===== src/rtl/tcs3472_reader_pkg.sv =====
// Shared definitions for the TCS3472 colour-sensor reader: register map,
// command encoding and the FSM state/phase encodings.
package tcs3472_reader_pkg;

  localparam logic [7:0] CMD_BIT    = 8'h80;
  localparam logic [7:0] ENABLE_VAL = 8'h03;  // PON | AEN

  localparam logic [7:0] REG_ENABLE = 8'h00;
  localparam logic [7:0] REG_ATIME  = 8'h01;
  localparam logic [7:0] REG_CDATAL = 8'h14;
  localparam logic [7:0] REG_CDATAH = 8'h15;
  localparam logic [7:0] REG_RDATAL = 8'h16;
  localparam logic [7:0] REG_RDATAH = 8'h17;
  localparam logic [7:0] REG_GDATAL = 8'h18;
  localparam logic [7:0] REG_GDATAH = 8'h19;
  localparam logic [7:0] REG_BDATAL = 8'h1A;
  localparam logic [7:0] REG_BDATAH = 8'h1B;

  typedef enum logic [2:0] {
    ST_IDLE    = 3'd0,
    ST_CFG_EN  = 3'd1,
    ST_CFG_AT  = 3'd2,
    ST_WAIT    = 3'd3,
    ST_RD_REQ  = 3'd4,
    ST_RD_ACK  = 3'd5,
    ST_RD_REL  = 3'd6,
    ST_PUBLISH = 3'd7
  } state_t;

  // Sub-phases of a configuration write: wait for done low and raise start,
  // hold start until done, then wait for done to fall again.
  typedef enum logic [1:0] {
    PH_ISSUE = 2'd0,
    PH_ACK   = 2'd1,
    PH_REL   = 2'd2
  } phase_t;

  // Command byte for data byte k (CDATAL first, BDATAH last).
  function automatic logic [7:0] data_cmd(input logic [2:0] k);
    logic [7:0] r;
    case (k)
      3'd0:    r = REG_CDATAL;
      3'd1:    r = REG_CDATAH;
      3'd2:    r = REG_RDATAL;
      3'd3:    r = REG_RDATAH;
      3'd4:    r = REG_GDATAL;
      3'd5:    r = REG_GDATAH;
      3'd6:    r = REG_BDATAL;
      default: r = REG_BDATAH;
    endcase
    return CMD_BIT | r;
  endfunction

endpackage


===== src/rtl/i2c_txn_timer.sv =====
// Loadable down-counter shared between the inter-sample wait and the
// per-transaction timeout. expire is high while the count is 0 or 1, so a
// load of N followed by N decrementing cycles ends on the Nth cycle.
module i2c_txn_timer #(
  parameter int W = 24
) (
  input  logic         clk,
  input  logic         rst,
  input  logic         load,
  input  logic [W-1:0] load_val,
  input  logic         dec,
  output logic         expire
);

  logic [W-1:0] count;

  // Load has priority; decrement saturates at zero.
  always_ff @(posedge clk or posedge rst) begin
    if (rst) begin
      count <= '0;
    end else if (load) begin
      count <= load_val;
    end else if (dec && (count != '0)) begin
      count <= count - 1'b1;
    end
  end

  assign expire = (count[W-1:1] == '0);

endmodule


===== src/rtl/tcs3472_reader.sv =====
// TCS3472 reader: enables the sensor, programs ATIME, then periodically reads
// the eight colour data bytes and publishes all four channels at once.
//
// Handshake with the I2C master: i2c_start is raised together with stable
// i2c_rw/i2c_reg/i2c_wdata and only when i2c_done is low; it is held until
// i2c_done is sampled high (read data captured on that same clock), then
// dropped, and no new request is made until i2c_done has returned low.
module tcs3472_reader
  import tcs3472_reader_pkg::*;
#(
  parameter logic [6:0]  SLAVE_ADDR     = 7'h29,
  parameter logic [7:0]  ATIME_VAL      = 8'hF6,
  parameter logic [23:0] WAIT_CYCLES    = 24'd125000,
  parameter logic [23:0] TIMEOUT_CYCLES = 24'd2000000
) (
  input  logic        clk,
  input  logic        rst,
  input  logic        run,
  output logic        i2c_start,
  output logic        i2c_rw,
  output logic [6:0]  i2c_addr,
  output logic [7:0]  i2c_reg,
  output logic [7:0]  i2c_wdata,
  input  logic [7:0]  i2c_rdata,
  input  logic        i2c_done,
  output logic [15:0] clear,
  output logic [15:0] red,
  output logic [15:0] green,
  output logic [15:0] blue,
  output logic        valid,
  output logic        busy,
  output logic        err,
  output state_t      dbg_state
);

  state_t      state, next_state;
  phase_t      phase, next_phase;
  logic        next_start, next_rw;
  logic [7:0]  next_reg, next_wdata;
  logic [2:0]  k, next_k;
  logic [63:0] shadow, next_shadow;
  logic        next_valid, next_err;
  logic        tmo, next_tmo;
  logic        tmr_load, tmr_dec, tmr_expire;
  logic [23:0] tmr_val;

  assign i2c_addr  = SLAVE_ADDR;
  assign busy      = (state != ST_IDLE);
  assign dbg_state = state;

  i2c_txn_timer #(.W(24)) u_timer (
    .clk      (clk),
    .rst      (rst),
    .load     (tmr_load),
    .load_val (tmr_val),
    .dec      (tmr_dec),
    .expire   (tmr_expire)
  );

  // State, handshake outputs, shadow bytes and published channels.
  always_ff @(posedge clk or posedge rst) begin
    if (rst) begin
      state     <= ST_IDLE;
      phase     <= PH_ISSUE;
      i2c_start <= 1'b0;
      i2c_rw    <= 1'b0;
      i2c_reg   <= 8'h00;
      i2c_wdata <= 8'h00;
      k         <= 3'd0;
      shadow    <= '0;
      valid     <= 1'b0;
      err       <= 1'b0;
      tmo       <= 1'b0;
      clear     <= 16'h0000;
      red       <= 16'h0000;
      green     <= 16'h0000;
      blue      <= 16'h0000;
    end else begin
      state     <= next_state;
      phase     <= next_phase;
      i2c_start <= next_start;
      i2c_rw    <= next_rw;
      i2c_reg   <= next_reg;
      i2c_wdata <= next_wdata;
      k         <= next_k;
      shadow    <= next_shadow;
      valid     <= next_valid;
      err       <= next_err;
      tmo       <= next_tmo;
      if (next_valid) begin
        clear <= shadow[15:0];
        red   <= shadow[31:16];
        green <= shadow[47:32];
        blue  <= shadow[63:48];
      end
    end
  end

  // Next-state and next-output logic.
  always_comb begin
    next_state  = state;
    next_phase  = phase;
    next_start  = i2c_start;
    next_rw     = i2c_rw;
    next_reg    = i2c_reg;
    next_wdata  = i2c_wdata;
    next_k      = k;
    next_shadow = shadow;
    next_valid  = 1'b0;
    next_err    = err;
    next_tmo    = tmo;
    tmr_load    = 1'b0;
    tmr_dec     = 1'b0;
    tmr_val     = TIMEOUT_CYCLES;

    case (state)
      ST_IDLE: begin
        if (run) begin
          next_state = ST_CFG_EN;
          next_phase = PH_ISSUE;
          next_err   = 1'b0;
        end
      end

      ST_CFG_EN, ST_CFG_AT: begin
        case (phase)
          PH_ISSUE: begin
            if (!run) begin
              next_state = ST_IDLE;
            end else if (!i2c_done) begin
              next_start = 1'b1;
              next_rw    = 1'b0;
              next_reg   = (state == ST_CFG_EN) ? (CMD_BIT | REG_ENABLE)
                                                : (CMD_BIT | REG_ATIME);
              next_wdata = (state == ST_CFG_EN) ? ENABLE_VAL : ATIME_VAL;
              tmr_load   = 1'b1;
              next_phase = PH_ACK;
            end
          end
          PH_ACK: begin
            tmr_dec = 1'b1;
            if (i2c_done) begin
              next_start = 1'b0;
              next_phase = PH_REL;
            end else if (tmr_expire) begin
              next_start  = 1'b0;
              next_err    = 1'b1;
              next_tmo    = 1'b1;
              next_shadow = '0;
              next_phase  = PH_REL;
            end
          end
          PH_REL: begin
            if (!i2c_done) begin
              next_phase = PH_ISSUE;
              if (tmo) begin
                next_tmo = 1'b0;
                if (run) begin
                  next_state = ST_CFG_EN;
                  next_err   = 1'b0;
                end else begin
                  next_state = ST_IDLE;
                end
              end else if (!run) begin
                next_state = ST_IDLE;
              end else if (state == ST_CFG_EN) begin
                next_state = ST_CFG_AT;
              end else begin
                next_state = ST_WAIT;
                tmr_load   = 1'b1;
                tmr_val    = WAIT_CYCLES;
              end
            end
          end
          default: next_phase = PH_ISSUE;
        endcase
      end

      ST_WAIT: begin
        if (!run) begin
          next_state = ST_IDLE;
        end else begin
          tmr_dec = 1'b1;
          if (tmr_expire) begin
            next_state  = ST_RD_REQ;
            next_k      = 3'd0;
            next_shadow = '0;
          end
        end
      end

      ST_RD_REQ: begin
        if (!run) begin
          next_state  = ST_IDLE;
          next_shadow = '0;
        end else if (!i2c_done) begin
          next_start = 1'b1;
          next_rw    = 1'b1;
          next_reg   = data_cmd(k);
          next_wdata = 8'h00;
          tmr_load   = 1'b1;
          next_state = ST_RD_ACK;
        end
      end

      ST_RD_ACK: begin
        tmr_dec = 1'b1;
        if (i2c_done) begin
          next_shadow[{k, 3'b000} +: 8] = i2c_rdata;
          next_start = 1'b0;
          next_state = ST_RD_REL;
        end else if (tmr_expire) begin
          next_start  = 1'b0;
          next_err    = 1'b1;
          next_tmo    = 1'b1;
          next_shadow = '0;
          next_state  = ST_RD_REL;
        end
      end

      ST_RD_REL: begin
        if (!i2c_done) begin
          if (tmo) begin
            next_tmo    = 1'b0;
            next_shadow = '0;
            if (run) begin
              next_state = ST_CFG_EN;
              next_phase = PH_ISSUE;
              next_err   = 1'b0;
            end else begin
              next_state = ST_IDLE;
            end
          end else if (!run) begin
            next_state  = ST_IDLE;
            next_shadow = '0;
          end else if (k == 3'd7) begin
            next_state = ST_PUBLISH;
            next_valid = 1'b1;
          end else begin
            next_k     = k + 3'd1;
            next_state = ST_RD_REQ;
          end
        end
      end

      ST_PUBLISH: begin
        if (run) begin
          next_state = ST_WAIT;
          tmr_load   = 1'b1;
          tmr_val    = WAIT_CYCLES;
        end else begin
          next_state = ST_IDLE;
        end
      end

      default: next_state = ST_IDLE;
    endcase
  end

endmodule


===== config.mk =====
export PLATFORM = asap7
export DESIGN_NAME = tcs3472_reader
export DESIGN_NICKNAME = d
export VERILOG_FILES = /design/src/rtl/tcs3472_reader_pkg.sv /design/src/rtl/i2c_txn_timer.sv /design/src/rtl/tcs3472_reader.sv
export SDC_FILE = /design/constraint.sdc
export NUM_CORES = 1
export LEC_CHECK = 0
export CORE_ASPECT_RATIO = 0.8
export CORE_MARGIN = 1
export CORE_UTILIZATION = 37
export CORNER = TC
export CTS_CLUSTER_DIAMETER = 25
export DETAILED_ROUTE_END_ITERATION = 8
export DONT_BUFFER_PORTS = 1
export PLACE_DENSITY = 0.65
export SETUP_SLACK_MARGIN = 15.0
export SLEW_MARGIN = 25
export SYNTH_ARGS = -nofsm -noshare
export SYNTH_HDL_FRONTEND = slang
export SYNTH_SLANG_ARGS = --single-unit

===== constraint.sdc =====
# times in ps, capacitances in fF
create_clock -name clk -period 780 [get_ports clk]
set_input_delay 156 -clock clk [delete_from_list [all_inputs] [get_ports clk]]
set_output_delay 156 -clock clk [all_outputs]
set_load 3 [all_outputs]

# Word level (Yosys, flattened, before mapping)
# Index checks and enable logic that the tools add are counted.
# word_totals
regBits,181
input_bits,12
output_inout_bits,95
elab_cells,197
# classes
addsub,3
n_eq_ne,41
shift,2
muxes,111
reduce_logical,24
# op_table
cell,n
$mux 64,8
$pmux 64 s5,1
$mux 21,6
$mux 8,11
$bwmux 64,1
$shift 8x8->64 const A,1
$shiftx 8x8->64,1
$mux 3,19
$mux 24,2
$pmux 21 s2,1
$mux 1,33
$pmux 8 s2,2
$pmux 4 s7,1
$eq 3x3->1 const B,8
$ne 2x2->1 const B,12
$reduce_bool 24->1,1
$sub 24x1->24 const B,1
$logic_not 23->1,1
$mux 2,11
$ne 3x3->1 const B,7
$pmux 3 s7,1
$reduce_and 7->1,2
$eq 3x2->1 const B,4
$pmux 1 s3,4
25 further kinds,42

# Depth between registers and ports, before layout
# logic_depth
word_depth,8
depth_mapped,11
mapped_depth_nobuf,7

# Hierarchy
# From an unflattened synthesis, not the netlist that was laid out.
# hier_totals
hier_cells,885
hier_area_um2,129.106
# by_module_without_submodules
module,n_inst,cells_each,area_per_inst_um2,seq_area_each_um2
tcs3472_reader,1,709,103.810,56.483
i2c_txn_timer,1,176,25.296,9.098

# Least setup slack after synthesis
# OpenSTA, ideal clock, no wires.
# synth_path
kind,input to register
startpoint,in i2c_done
endpoint,reg shadow[24]
setup_time_ps,26.7
arrival_ps,379.4
required_time_ps,753.3
slack_ps,373.9
stages,10
n_path_buf,3
path_cell_list,INVx1 > AO21x1 > OA21x2 > OA211x2 > BUFx6f > OA211x2 > BUFx6f > OA21x2 > BUFx6f > OAI22x1
# synth_via
elab_chain_cells,2
word_cells_on_any_way,5
cone_classes,eq/ne: 2; mux: 2; reduce/logical: 1
# synth_lines
element,line_no,rtl
from (decl),tcs3472_reader.sv:25,"input logic i2c_done,"
$mux 64 / $ne 2x2->1 (equally long branches),-,
$pmux 64 s5 / $reduce_and 5->1 (equally long branches),-,
to (signal assigned),tcs3472_reader.sv:86,shadow <= next_shadow;
to (decl),tcs3472_reader.sv:41,"logic [63:0] shadow, next_shadow;"
# Several ways; a longest one is shown, not always the timed one.
# A chain may end at the register's enable or synchronous reset.

# Worst setup path in the final report
# layout_path
startpoint,"reg state[2], in the netlist dbg_state[2]"
endpoint,reg u_timer.count[22]
# layout_via
elab_chain_cells,8
word_cells_on_any_way,17
cone_classes,eq/ne: 6; mux: 8; reduce/logical: 3
# layout_lines
element,line_no,rtl
from (decl),tcs3472_reader.sv:36,"state_t state, next_state;"
from (signal assigned),tcs3472_reader.sv:79,state <= next_state;
$eq 3x1->1,"tcs3472_reader.sv:116, tcs3472_reader.sv:166",
$mux 1,tcs3472_reader.sv:166,end else if (state == ST_CFG_EN) begin
$mux 1,tcs3472_reader.sv:164,end else if (!run) begin
$mux 1,tcs3472_reader.sv:156,if (tmo) begin
$mux 1,tcs3472_reader.sv:154,if (!i2c_done) begin
$pmux 1 s2,tcs3472_reader.sv:126,case (phase)
$pmux 1 s3,tcs3472_reader.sv:116,case (state)
$mux 24 / $reduce_bool 2->1 (equally long branches),-,
to (signal assigned),i2c_txn_timer.sv:22,count <= load_val;
to (signal assigned),i2c_txn_timer.sv:24,count <= count - 1'b1;
to (decl),i2c_txn_timer.sv:15,logic [W-1:0] count;
# Several ways; a longest one is shown, not always the timed one.

==> results.tsv <==
metric	value	unit
async set-reset flop share out of synthesis	100	%
Final Hold Vio Count	0	
CTS tree	built	
post_cts resized	0	
RD Place Congestion	0.553	
WL/cell	2.27	microns
M2 GRT Util	19.1	%
Slew Limit Fails	0	
number of global-route vias before repair	7168	
post-DP HPWL	1740	microns
RR Endpoint	u_timer.count[22]	
share of cells above drive strength 1	18.6	%
fmax	1.90	GHz
Largest register FFs	64	
most used routing layer	M2	
num ports	107	
Hold Crit Start	i2c_wdata[6]	
CTS Sinks	173	
Top FF cell, synth	DFFASRHQNx1	
CTS clk-pin slew, worst paths	19	ps
r2r setup slk	255	ps
Clock Latency Late Sink	89	ps
Max-slew headroom	33.5	%
part of the power in combinational logic	35.7	%
cell-internal power	508	uW
Overall Global Routing Usage	7.43	%
postcts setup bufs	0	
HP Class	reg2reg	
RR Startpoint	dbg_state[2]	
CTS hold repair buffers	0	
FP Rows	60	
Crit Path Max Fanout	22	
Die X	22.6	microns
Vias/cell	7.39	
Fin Setup TNS	0	ps
Starting Density	37.7	%
Setup Viol. Count Final	0	
antenna cells	0	
unrepaired setup endpoints after global routing	false	
#FFs+latches synth	173	
Overflow after GRT	0	
Flop pwr share	37.5	%
DP Worst Slack	273	ps
Top Registers	shadow (64), u_timer.count (24)	
core area	333	sq um
Leak Pwr	0.0898	uW
Switching Fraction	40.5	%
hold slack	58.2	ps
first-pass GRT wire length	3950	microns
I/O Buffers	0	
M3 Track Usage GR	13.4	%
hold path cells	1	
Net Switching	346	uW
Global Route M4 Usage	3.00	%
first-pass detailed-route iteration total	4	
CP Data Arrival Time	594	ps
Root Buffer	BUFx4	
area of the multi-input gates	49.0	sq um
min Tclk post-route	525	ps
Post-Syn Instances	851	
total power	854	uW
type of origin of the critical path	flop	
Max VDD drop	1.82	mV
status	completed	
CTS buffer count	17	
Clk pwr share	26.8	%
drc violations	0	
Reg area	65.6	sq um
largest net degree at the start of global routing	114	
die area	418	sq um
post-route ant nets	0	
Cell Area, Synth	126	sq um
die height	18.5	microns
via count	8339	
area grow syn2layout	11.1	%
Avg Cell Area, Syn	0.148	sq um
# H-tree levels	4	
Max Clock Skew	7.11	ps
Max Buffers Root-to-Sink	2	
Worst-Margin Slew	213	ps
fin crit share	67.3	%
CP required	849	ps
Filler cells	1600	
cell count of the worst reg-to-reg path	7	
synth warn	1	
net total in the final layout	1008	
Biggest register	shadow	
Worst Hold End	i2c_wdata[6]	
Max Cap Viol	0	
Initial DRC Count	216	
worst setup path class	reg2reg	
sequential element share of the synthesized area	52.2	%
Unique masters post-synth	37	
post-route setup slack	255	ps
Power Density	6110	mW/mm^2
final WL	2560	microns
crit path capture type	flop	
-- power by group through the flow --
| stage | logic (uW) | clock network [uW] | registers (uW) |
|---|---|---|---|
| global placement | 301 | 0 | 325 |
| CTS | 303 | 232 | 320 |
| global route | 320 | 240 | 324 |
| finish | 304 | 229 | 320 |
| detailed placement | 303 | 0 | 326 |
| floorplan | 311 | 0 | 307 |
-- Yosys cell counts, types with 3 or more instances --
| cell | n | share of area (%) |
|---|---|---|
| DFFASRHQNx1 | 173 | 52 |
| INVx1 | 142 | 4.9 |
| NAND2x1 | 94 | 6.5 |
| OA21x2 | 90 | 7.3 |
| AO32x1 | 56 | 5.2 |
| BUFx2 | 49 | 2.8 |
| AO21x1 | 36 | 2.5 |
| AND2x2 | 30 | 2.1 |
| AND3x1 | 25 | 1.7 |
| AOI21x1 | 18 | 1.7 |
| OR3x1 | 18 | 1.3 |
| OAI21x1 | 16 | 1.5 |
| NOR2x1 | 14 | 0.97 |
| AND4x1 | 11 | 0.89 |
| XNOR2x2 | 11 | 1.4 |
| AOI211x1 | 10 | 1.4 |
| OR2x2 | 8 | 0.56 |
| OAI22x1 | 6 | 0.70 |
| AND5x1 | 5 | 0.46 |
| AO221x1 | 5 | 0.58 |
| BUFx3 | 5 | 0.35 |
| BUFx6f | 5 | 0.58 |
| OA211x2 | 4 | 0.37 |
| OR4x1 | 3 | 0.24 |
-- critical path, cell delays in order, from the launching register on --
cell	delay, ps
DFFASRHQNx1	127
INVx1	102
NAND2x1	40
AO21x1	40
AOI22x1	82
AND4x1	57
XNOR2x2	28
AND2x2	19
-- kinds of logic (layout without fill, tap and decap cells) --
family	Yosys count	after routing	share of synthesized area, %
AO/OA/AOI/OAI	246	246	21.8
XOR/XNOR	13	13	1.67
buffers and inverters	202	179	8.76
flip-flops	173	173	52.2
other	2	183	0.0696
AND/OR/NAND/NOR	215	215	15.5
-- cells in the final DEF, fill, tap and decap left out, types with 6 or more instances in the layout --
master | synthesis | layout
AND3x1 | 25 | 25
AOI211x1 | 10 | 10
OR3x1 | 18 | 18
INVx1 | 142 | 140
TIEHIx1 | 1 | 176
BUFx10 | 0 | 17
AO32x1 | 56 | 56
AOI21x1 | 18 | 18
OAI22x1 | 6 | 6
NOR2x1 | 14 | 14
NAND2x1 | 94 | 94
AND4x1 | 11 | 11
DFFASRHQNx1 | 173 | 173
AO21x1 | 36 | 36
OAI21x1 | 16 | 16
AND2x2 | 30 | 30
OA21x2 | 90 | 90
XNOR2x2 | 11 | 11
OR2x2 | 8 | 8
TIELOx1 | 1 | 7
-- worst max-delay path by stage --
| stage | end | from | slack (ps) |
|---|---|---|---|
| detailed placement | u_timer.count[22] | dbg_state[2] | 273 |
| global placement | u_timer.count[22] | dbg_state[2] | 278 |
| global route | u_timer.count[22] | dbg_state[2] | 240 |
| CTS | u_timer.count[22] | dbg_state[2] | 266 |
| finish | u_timer.count[22] | dbg_state[2] | 255 |
| floorplan | blue[0] | rst | 152 |
-- layer usage --
layer	routed length (microns)	part of all wire [%]
M7	0	0
M6	0	0
M5	53	2.1
M4	334	13
M3	1160	45
M2	1010	40
-- through the flow --
step,instance area [sq um],util [%],instances
5_1_grt,140,41.9,1129
4_1_cts,139,41.8,1128
3_5_place_dp,133,39.8,1096
6_report,140,41.9,1129
3_3_place_gp,133,39.8,1096
2_1_floorplan,134,-,1032
-- cell type report --
cell class	instances	area share, %
multi-input cells	474	35.1
tie cells	183	5.73
clock buffers	18	2.56
clock inverters	14	2.05
repair buffers	4	0.585
inverters	143	4.53
flip-flops and latches	173	47.0
well taps	120	2.51
Note: power is estimated with default switching activity, not from simulation.
